==> src/rtl/instruction_fetch_unit_if.sv <==
// Fetch-unit bus: instruction memory port, execute redirect and decode-side queue head.
// master = fetch unit, slave = surrounding pipeline / memory.
interface instruction_fetch_unit_if;
  logic [31:0] imem_addr;
  logic [31:0] imem_instruction;
  logic        redirect_valid;
  logic [31:0] redirect_pc;
  logic        out_valid;
  logic        out_ready;
  logic [31:0] out_instruction;
  logic [31:0] out_pc;
  logic        misalign_err;

  modport master (
    output imem_addr,
    input  imem_instruction,
    input  redirect_valid,
    input  redirect_pc,
    output out_valid,
    input  out_ready,
    output out_instruction,
    output out_pc,
    output misalign_err
  );

  modport slave (
    input  imem_addr,
    output imem_instruction,
    output redirect_valid,
    output redirect_pc,
    input  out_valid,
    output out_ready,
    input  out_instruction,
    input  out_pc,
    input  misalign_err
  );
endinterface

==> src/rtl/instruction_fetch_unit.sv <==
// RV32I fetch stage: PC owner plus a DEPTH-entry {pc, instruction} queue toward decode.
// Optional FETCH_ALIGN_CHECK_EN: force-align redirect targets and flag misaligned ones.
module instruction_fetch_unit #(
  parameter logic [31:0] RESET_VECTOR = 32'h0000_0000,
  parameter int unsigned DEPTH        = 2
) (
  input logic                      clk,
  input logic                      rst_n,
  instruction_fetch_unit_if.master bus
);
  localparam int unsigned   PtrW      = $clog2(DEPTH);
  localparam logic [PtrW:0] CountFull = (PtrW + 1)'(DEPTH);
  localparam logic [PtrW:0] CountOne  = (PtrW + 1)'(1);
  localparam logic [PtrW-1:0] PtrOne  = PtrW'(1);

  logic [31:0]     pc_q, pc_d;
  logic [PtrW:0]   count_q, count_d;
  logic [PtrW-1:0] rd_q, wr_q;
  logic [31:0]     q_pc    [DEPTH];
  logic [31:0]     q_instr [DEPTH];
  logic            flush, push, pop;
  logic [31:0]     redirect_target;

  assign flush = bus.redirect_valid;
  assign pop   = (count_q != '0) & bus.out_ready & ~flush;
  // A full queue still accepts a new entry when the head leaves in the same cycle.
  assign push  = ~flush & ((count_q != CountFull) | pop);

`ifdef FETCH_ALIGN_CHECK_EN
  logic misalign_q;

  assign redirect_target = {bus.redirect_pc[31:2], 2'b00};

  always_ff @(posedge clk or negedge rst_n) begin
    if (!rst_n) begin
      misalign_q <= 1'b0;
    end else begin
      misalign_q <= flush & (bus.redirect_pc[1:0] != 2'b00);
    end
  end

  assign bus.misalign_err = misalign_q;
`else
  assign redirect_target  = bus.redirect_pc;
  assign bus.misalign_err = 1'b0;
`endif

  always_comb begin
    pc_d    = pc_q;
    count_d = count_q;
    if (flush) begin
      pc_d    = redirect_target;
      count_d = '0;
    end else begin
      if (push) begin
        pc_d = pc_q + 32'd4;
      end
      unique case ({push, pop})
        2'b10:   count_d = count_q + CountOne;
        2'b01:   count_d = count_q - CountOne;
        default: count_d = count_q;
      endcase
    end
  end

  always_ff @(posedge clk or negedge rst_n) begin
    if (!rst_n) begin
      pc_q    <= RESET_VECTOR;
      count_q <= '0;
      rd_q    <= '0;
      wr_q    <= '0;
    end else begin
      pc_q    <= pc_d;
      count_q <= count_d;
      if (flush) begin
        rd_q <= '0;
        wr_q <= '0;
      end else begin
        if (push) wr_q <= wr_q + PtrOne;
        if (pop)  rd_q <= rd_q + PtrOne;
      end
    end
  end

  // Payload storage needs no reset: entries are only observed once counted valid.
  always_ff @(posedge clk) begin
    if (push) begin
      q_pc[wr_q]    <= pc_q;
      q_instr[wr_q] <= bus.imem_instruction;
    end
  end

  assign bus.imem_addr       = pc_q;
  assign bus.out_valid       = (count_q != '0);
  assign bus.out_pc          = q_pc[rd_q];
  assign bus.out_instruction = q_instr[rd_q];
endmodule

==> src/flat_wrapper.sv <==
// flat-port wrapper written by rule: the top's interface ports become plain ports
module instruction_fetch_unit_flat 
#(
  parameter logic [31:0] RESET_VECTOR = 32'h0000_0000,
  parameter int unsigned DEPTH        = 2
)
  (clk, rst_n, bus_imem_addr, bus_imem_instruction, bus_redirect_valid, bus_redirect_pc, bus_out_valid, bus_out_ready, bus_out_instruction, bus_out_pc, bus_misalign_err);
  instruction_fetch_unit_if bus_i ();
  input logic clk;
  input logic rst_n;
  output wire logic [$bits(bus_i.imem_addr)-1:0] bus_imem_addr;
  input wire logic [$bits(bus_i.imem_instruction)-1:0] bus_imem_instruction;
  input wire logic [$bits(bus_i.redirect_valid)-1:0] bus_redirect_valid;
  input wire logic [$bits(bus_i.redirect_pc)-1:0] bus_redirect_pc;
  output wire logic [$bits(bus_i.out_valid)-1:0] bus_out_valid;
  input wire logic [$bits(bus_i.out_ready)-1:0] bus_out_ready;
  output wire logic [$bits(bus_i.out_instruction)-1:0] bus_out_instruction;
  output wire logic [$bits(bus_i.out_pc)-1:0] bus_out_pc;
  output wire logic [$bits(bus_i.misalign_err)-1:0] bus_misalign_err;
  assign bus_imem_addr = bus_i.imem_addr;
  assign bus_i.imem_instruction = bus_imem_instruction;
  assign bus_i.redirect_valid = bus_redirect_valid;
  assign bus_i.redirect_pc = bus_redirect_pc;
  assign bus_out_valid = bus_i.out_valid;
  assign bus_i.out_ready = bus_out_ready;
  assign bus_out_instruction = bus_i.out_instruction;
  assign bus_out_pc = bus_i.out_pc;
  assign bus_misalign_err = bus_i.misalign_err;
  instruction_fetch_unit #(.RESET_VECTOR(RESET_VECTOR), .DEPTH(DEPTH)) u_core (.clk(clk), .rst_n(rst_n), .bus(bus_i));
endmodule
==> config.mk <==
export PLATFORM = ihp-sg13g2
export DESIGN_NAME = instruction_fetch_unit_flat
export DESIGN_NICKNAME = d
export VERILOG_FILES = /design/src/rtl/instruction_fetch_unit_if.sv /design/src/rtl/instruction_fetch_unit.sv /design/src/flat_wrapper.sv
export SDC_FILE = /design/constraint.sdc
export NUM_CORES = 1
export LEC_CHECK = 0
export BUFFER_PORTS_ARGS = -buffer_cell sg13g2_buf_2
export CAP_MARGIN = 15
export CORE_MARGIN = 20
export CORE_UTILIZATION = 35
export CTS_CLUSTER_DIAMETER = 100
export DETAILED_ROUTE_END_ITERATION = 8
export GPL_TIMING_DRIVEN = 0
export PLACE_DENSITY = 0.59
export SKIP_LAST_GASP = 1
export SYNTH_ARGS = -nofsm -noshare
export SYNTH_HDL_FRONTEND = slang
export SYNTH_SLANG_ARGS = --single-unit
==> constraint.sdc <==
create_clock -name clk -period 3.4 [get_ports clk]
set_input_delay 0 -clock clk [delete_from_list [all_inputs] [get_ports clk]]
set_output_delay 0 -clock clk [all_outputs]
set_load 0.005 [all_outputs]
==> results of run 1 <==
worst max path at each step:
stage / endpoint / depth (start not counted) / from
2_1_floorplan: u_core.bus.imem_addr[30] / 7 / u_core.bus.imem_addr[3]
3_3_place_gp: u_core.bus.imem_addr[30] / 7 / u_core.bus.imem_addr[3]
3_5_place_dp: u_core.q_pc[0][19] / 10 / u_core.count_q[0]
4_1_cts: u_core.q_pc[0][19] / 10 / u_core.count_q[0]
5_1_grt: u_core.q_pc[0][19] / 10 / u_core.count_q[0]
6_report: u_core.q_pc[0][19] / 10 / u_core.count_q[0]
synthesized netlist by cell type, types with 2 or more instances:
master    count  area, um^2
a21o_1        2        25.4
nand3_1      12         109
nor3_1        7        63.5
nor4_2       12         261
buf_2         4        36.3
buf_8         4        94.3
and4_1        5        72.6
dfrbpq_1    164        8030
and2_1        4        36.3
mux2_1      194        3520
nand4_1       6        65.3
buf_4        16         232
xnor2_1      23         334
nor4_1        5        54.4
and3_1        2        25.4
nand2b_1      2        18.1
nor2b_1       2        18.1
inv_1         6        32.7
buf_1        19         138
nor2_1        7        50.8
xor2_1        8         116
o21ai_1      29         263
nand2_1      38         276
cell type report:
type / count / share of cell area [%]
sequential: 164 / 41.5
inverter: 6 / 0.169
multi-input combinational: 363 / 27.8
timing repair buffer: 269 / 14.8
clock buffer: 49 / 7.78
tie: 129 / 4.84
clock inverter: 4 / 0.113
buffer: 46 / 2.97
through the flow:
step	hold slack (ps)	setup slack [ps]	area, um^2
3_3_place_gp	166	1990	16400
5_1_grt	104	1240	19300
2_1_floorplan	97.0	2220	15000
3_5_place_dp	168	1380	16700
4_1_cts	80.9	1310	19300
6_report	93.4	1410	19300
state kept, by name, indices dropped and copies added (netlist names):
| signal | cells |
|---|---|
| u_core.q_instr | 64 |
| u_core.q_pc | 64 |
| u_core.rd_q | 1 |
| u_core.wr_q | 1 |
| u_core.count_q | 2 |
| u_core.bus.imem_addr | 32 |
where the power goes:
group	internal (uW)	switching [uW]
registers	3120	152
logic	574	341
clock network	1400	656
per-layer routing:
| metal | up-vias | part of all wire (%) | track usage, % |
|---|---|---|---|
| Metal1 | 2954 | - | - |
| Metal2 | 2512 | 52 | 17.1 |
| Metal3 | 33 | 46 | 12.3 |
| Metal4 | 0 | 1.2 | 0 |
| Metal5 | - | 0 | 0 |
critical path, delay by kind of cell (launching register included):
family                 cells  cell delay (ps)
buffers and inverters      6             1170
muxes                      1              230
DFF                        1              200
and+or+nand+nor            3              280
cells by family after synthesis:
kind of cell	count (synthesis)	synth area share, %
muxes	194	25.1
DFF	164	57.3
and+or+nand+nor	106	7.84
buffers and inverters	52	4.33
AOI/OAI and AO/OA	32	2.16
xor gates and xnor gates	31	3.21
other	2	0.103
==> flow_summary.ini, run 1 <==
[status]
status = complete, but fails checks
violations = fanout limit

[drt]
routed_via_density = 5.34
metal2_length_um = 16400
drc = 0
wirelength_um = 31300
drtAntennaViolNets = 0
wl_metal4_um = 375
wl_metal3_um = 14600
drt_iter0_markers = 163
drt-wirelength-per-cell_um = 30.4
dr_total_vias = 5499
dr.pass1.iters = 4

[cells_and_area]
drive_gt1_share_pct = 24.5
post-route-util_pct = 49.3
n_fill_cell = 2187
nNetsFinal = 1096
n_antenna_cell = 0
syn_to_final_growth_pct = 37.9
final_common_cell = mux2_1
register_area_um2 = 8030
final_cell_mix = 194 x mux2_1, 167 x buf_2, 164 x dfrbpq_1
finalNonFillerCells = 1030
multi_input_area_um2 = 5370

[synth]
synthesis.instances = 581
synth_area_per_cell_um2 = 24.1
synth_ff_type = dfrbpq_1
synth.yosys.seq_area_share_pct = 57.3
yosys_warnings = 1
synth-seq-cells = 164
syn_area_um2 = 14000
post_synth_num_cell_types = 33

[die]
initial_core_util_pct = 35.7
dieArea_um2 = 57700
rows = 52
die_y_um = 240
fp.dieW_um = 240
io_pins = 166
coreArea_um2 = 39200
n_tap_cell = 0

[setup_path]
r2r-start = u_core.count_q[0]
max_stage_delay_ps = 280
r2r_slack_ps = 1410
reg2reg_depth = 10
cp.required_ps = 3650
r2r-end = u_core.q_pc[0][19]
worstSetupPathType = flop to flop
end_kind = flop
cp_slowest_cell = buf_1
critPathMaxFanout = 8
crit_path_frequent_cell = buf_1
crit_arrival_ps = 2230
path_cells = nand2b_1 > nor2_1 > buf_2 > buf_1 > nor3_1 > buf_4 > buf_1 > buf_4 > buf_1 > mux2_1
start_kind = flop

[hold_path]
min_to = u_core.bus.imem_addr[31]
worst_hold_path.num_cells = 5
hp-start = bus_redirect_valid
hold_path_class = input pin to flop

[clocking]
cts_sinks = 164
cts_max_path_buffers = 3
cts.htree.levels = 5
post_cts_resized = 0
clkTransAtPathRegs_ps = 30
cts.hold.buffers_added = 68
cts_root_buf = buf_8
cts_made_buffers = 49
cts_tree = built
cts_setup_buffers = 0
clk_latency_ps = 370

[sta]
tns_ps = 0
setup_viol = 0
skew_ps = 9.54
fin_crit_ps = 1990
drv_fanout = 1
relSlewSlack_pct = 87.4
fmaxAchievable_mhz = 503
worstMarginPinSlew_ps = 315
rsz0062_at_grt = no
fin_crit_sh_pct = 58.4
hold_violations = 0
finalMaxSlewViolations = 0

[global_routing]
grtUsageTotal_pct = 7.22
antenna_found_initial = 0
grt_pass1_wl_um = 46700
grt_max_degree = 17
grt-ovfl-total = 0
grt_pass1_vias = 6247

[pwr]
power_density_nw_per_um2 = 323
ir_drop_mv = 6.11
finalPower_uw = 6240
p_leak_uw = 1.39

[placement]
portBuffers = 163
place_hpwl_um = 23900
gp_congestion = 0.535
dp_cells = 909

[run]
drv_cap = 0
Note: power is estimated with default switching activity, not from simulation.
==> run 2: changes to the inputs <==
- PLACE_DENSITY: 0.59 -> 0.61
- clock period: 3.4 -> 1.8 ns (I/O delays scaled with it)
==> flow_summary.ini, run 2 (synthesized netlist as in run 1, its figures left out) <==
[pwr]
swShare_pct = 18.1
ir_drop_mv = 13.7
combPwrFrac_pct = 14.7
pwr-share-seq_pct = 52.6
switchingPower_uw = 2130
power_density_nw_per_um2 = 607
p_int_uw = 9620
power.share.clock_pct = 32.6
p_leak_uw = 1.40

[global_routing]
grt_pass1_vias = 6328
grt-ovfl-total = 0
grt_pass1_wl_um = 46100
grtUsageTotal_pct = 7.06
grt_max_degree = 17
antenna_found_initial = 0

[status]
status = complete, but fails checks
violations = fanout limit

[sta]
hold_violations = 0
setup_ws_ps = 159
finalMaxSlewViolations = 0
fin_crit_ps = 1640
rsz0062_at_grt = no
relSlewSlack_pct = 87.8
skew_ps = 4.79
setup_viol = 0
fin_crit_sh_pct = 91.2
fmaxAchievable_mhz = 609
worstMarginPinSlew_ps = 306
drv_fanout = 1

[clocking]
cts_tree = built
cts_sinks = 164
clk_latency_ps = 370
clkTransAtPathRegs_ps = 30
cts_root_buf = buf_8
cts_max_path_buffers = 3
cts_made_buffers = 49
cts.htree.levels = 5

[die]
die_y_um = 240
dieArea_um2 = 57700
fp.dieW_um = 240
io_pins = 166
n_tap_cell = 0
coreArea_um2 = 39200
initial_core_util_pct = 35.7
rows = 52

[cells_and_area]
multi_input_area_um2 = 5370
final_common_cell = mux2_1
finalNonFillerCells = 1031
n_antenna_cell = 0
nNetsFinal = 1097
register_area_um2 = 8030
drive_gt1_share_pct = 25.6
final_cell_mix = 194 x mux2_1, 178 x buf_2, 164 x dfrbpq_1
n_fill_cell = 2171
syn_to_final_growth_pct = 38.0
final_area_um2 = 19400

[drt]
drt_iter0_markers = 150
drtAntennaViolNets = 0
drt-wirelength-per-cell_um = 29.9
drc = 0
dr_total_vias = 5454
routed_via_density = 5.29
wirelength_um = 30800
dr.pass1.iters = 4

[setup_path]
critPathMaxFanout = 8
end_kind = flop
cp_slowest_cell = dlygate4sd3_1
path_cells = buf_16 > and4_1 > nand4_1 > buf_4 > nor3_2 > a21o_1 > nand3_1 > dlygate4sd3_1
worstSetupPathType = flop to flop
start_kind = flop
max_stage_delay_ps = 380
cp.required_ps = 2050
crit_arrival_ps = 1890

[placement]
place_hpwl_um = 23500
preCtsSetupSlack_ps = -199
portBuffers = 163
gp_congestion = 0.544
placed_cell_area_um2 = 16700
dp_cells = 910

[hold_path]
hold_path_class = input pin to asynchronous set/reset pin

[run]
drv_cap = 0
run 2: path summary, 6_finish.rpt:
| path | end | start | slack (ps) | cells past startpoint |
|---|---|---|---|---|
| max | u_core.bus.imem_addr[31] | u_core.bus.imem_addr[3] | 160 | 8 |
| min | u_core.bus.imem_addr[29] | rst_n | 40 | 2 |
| max reg2reg | u_core.bus.imem_addr[31] | u_core.bus.imem_addr[3] | 160 | 8 |
| min reg2reg | u_core.q_pc[1][2] | u_core.q_pc[1][2] | 290 | 2 |
| max in group asynchronous | u_core.bus.imem_addr[22] | rst_n | 1110 | 4 |
| min in group clk | u_core.bus.imem_addr[22] | bus_redirect_valid | 70 | 3 |
run 2: stage by stage:
| step | utilization (%) | power [uW] | hold WS [ps] | TNS (ps) |
|---|---|---|---|---|
| final | 49.3 | 11800 | 36.5 | 0 |
| after detailed placement | 42.6 | 7880 | 168 | -8430 |
| after global placement | 41.9 | 7820 | 165 | 0 |
| after global routing | 49.3 | 12200 | 41.7 | 0 |
| after floorplan | - | 7130 | 97.0 | 0 |
| after CTS | 49.3 | 11900 | 33.4 | 0 |
run 2: metal layers:
metal / wire (um) / GRT usage [%] / up-vias
Metal3: 14800 / 12.3 / 30
Metal2: 15800 / 16.3 / 2472
Metal5: 0 / 0 / -
Metal1: - / - / 2952
Metal4: 212 / 0 / 0
run 2: what timing repair did:
action | in CTS | in global routing
resized for setup | 9 | 4
setup buffers | 0 | 2
setup endpoints to repair | 54 | 77
pin swaps | 0 | 1
hold buffers | 66 | 0
hold endpoints to repair | 100 | 0
run 2: layout make-up:
| class | count | share of cell area, % |
|---|---|---|
| clock inverters | 4 | 0.112 |
| clock buffers | 49 | 7.77 |
| tie cells | 129 | 4.84 |
| multi-input cells | 363 | 27.8 |
| inverters | 6 | 0.169 |
| repair buffers | 270 | 14.9 |
| flip-flops and latches | 164 | 41.5 |
| plain buffers | 46 | 2.97 |
run 2: critical path, delay by kind of cell, from the launching register on:
kind / cells / cell delay, ps
AOI/OAI and AO/OA: 1 / 130
buffers and inverters: 3 / 620
DFF: 1 / 230
and+or+nand+nor: 4 / 530
run 2: power groups by stage:
stage                     registers [uW]  logic, uW  clock network [uW]
final                               6190       1730                3830
after CTS                           6190       1760                3900
after global placement              6210       1610                   0
after detailed placement            6230       1650                   0
after floorplan                     6120       1010                   0
after global routing                6250       1910                4060
==> run 3: changes to the inputs <==
- CORE_UTILIZATION: 35 -> 50
- PLACE_DENSITY: 0.61 -> 0.81
==> flow_summary.ini, run 3 (synthesized netlist as in run 1, its figures left out) <==
[drt]
dr.pass1.iters = 4
drt_iter0_markers = 210
dr_total_vias = 5541
drc = 0
wirelength_um = 30100
drtAntennaViolNets = 0
routed_via_density = 5.38
drt-wirelength-per-cell_um = 29.3

[placement]
preCtsSetupSlack_ps = -134
portBuffers = 163
gp_congestion = 0.550
place_hpwl_um = 21900

[sta]
fin_crit_sh_pct = 92.7
skew_ps = 6.81
relSlewSlack_pct = 88.1
drv_fanout = 1
fin_crit_ps = 1670
rsz0062_at_grt = no
tns_ps = 0
finalMaxSlewViolations = 0
worstMarginPinSlew_ps = 298
hold_violations = 0
setup_ws_ps = 132
fmaxAchievable_mhz = 600
setup_viol = 0

[cells_and_area]
n_antenna_cell = 0
final_cell_mix = 194 x mux2_1, 180 x buf_2, 164 x dfrbpq_1
nNetsFinal = 1095
final_common_cell = mux2_1
syn_to_final_growth_pct = 37.9
drive_gt1_share_pct = 25.8

[pwr]
power_density_nw_per_um2 = 609
ir_drop_mv = 6.55
p_leak_uw = 0.666

[setup_path]
end_kind = flop
start_kind = flop
r2r-start = u_core.bus.imem_addr[3]
worstSetupPathType = flop to flop
r2r_slack_ps = 130
cp-startpoint = u_core.bus.imem_addr[3]
critPathCapture = u_core.bus.imem_addr[31]
crit_arrival_ps = 1920
cp.required_ps = 2050
critPathMaxFanout = 8
r2r-end = u_core.bus.imem_addr[31]
reg2reg_depth = 8

[clocking]
cts_setup_buffers = 0
cts_root_buf = buf_8
cts.htree.levels = 5
cts_made_buffers = 49
cts_max_path_buffers = 3
cts_tree = built
clk_latency_ps = 370
cts_sinks = 164
clkTransAtPathRegs_ps = 30

[die]
die_y_um = 208
n_tap_cell = 0
dieArea_um2 = 43100
initial_core_util_pct = 51.7
io_pins = 166
rows = 43
fp.dieW_um = 208
coreArea_um2 = 27200

[global_routing]
grt_pass1_vias = 6089
grt_pass1_wl_um = 44500
grt-ovfl-total = 0
grt_max_degree = 17
antenna_found_initial = 0
grtUsageTotal_pct = 9.34

[run]
drv_cap = 0

[status]
status = complete, but fails checks
violations = fanout limit

[hold_path]
hold_path_class = input pin to asynchronous set/reset pin
## run 3: how the worst min path moves through the flow
stage                                to  slack [ps]  depth (start not counted)
3_5_place_dp   u_core.bus.imem_addr[15]         170                          3
5_1_grt               u_core.count_q[1]          10                          2
6_report              u_core.count_q[1]           7                          2
3_3_place_gp   u_core.bus.imem_addr[14]         170                          3
2_1_floorplan   u_core.bus.imem_addr[0]         100                          0
4_1_cts               u_core.count_q[1]          10                          2
## run 3: layout make-up
type,count,area (um^2)
Sequential cell,164,8030
Clock inverter,4,21.8
Fill cell,1105,7810
Timing Repair Buffer,268,2860
Multi-Input combinational cell,363,5370
Buffer,46,575
Inverter,6,32.7
Clock buffer,49,1500
Tie cell,129,936
## run 3: repair_timing
action,4_1_cts,5_1_grt
hold endpoints to repair,99,0
resized for setup,6,7
hold buffers,66,0
endpoints found under the setup margin,44,65
## run 3: per-layer routing
| layer | global-route usage, % | share of wire (%) | routed length [um] |
|---|---|---|---|
| Metal2 | 23.4 | 54 | 16300 |
| Metal3 | 14.7 | 44 | 13300 |
| Metal4 | 0.167 | 1.5 | 446 |
| Metal5 | 0 | 0 | 0 |
## run 3: worst max-delay path, cell delays in order, from the launching register on
cell and delay (ps):
dfrbpq_1 230, buf_16 110, and4_1 200, nand4_1 150
buf_4 130, nor3_2 140, a21o_1 140, nand3_1 60
dlygate4sd3_1 380
## run 3: power breakdown
group	switching, uW	internal (uW)
combinational	659	1090
clock	1200	2640
sequential	302	5890
total	2170	9620
## run 3: stage by stage
stage / total power [uW] / util [%] / instances / area, um^2 / hold slack (ps)
finish: 11800 / 71.2 / 1029 / 19300 / 6.66
global route: 12200 / 71.2 / 1029 / 19300 / 12.3
CTS: 11800 / 71.2 / 1029 / 19300 / 10.6
detailed placement: 7860 / 61.6 / 910 / 16700 / 168
global placement: 7780 / 60.5 / 871 / 16400 / 166
floorplan: 7130 / - / 708 / 15000 / 97.0
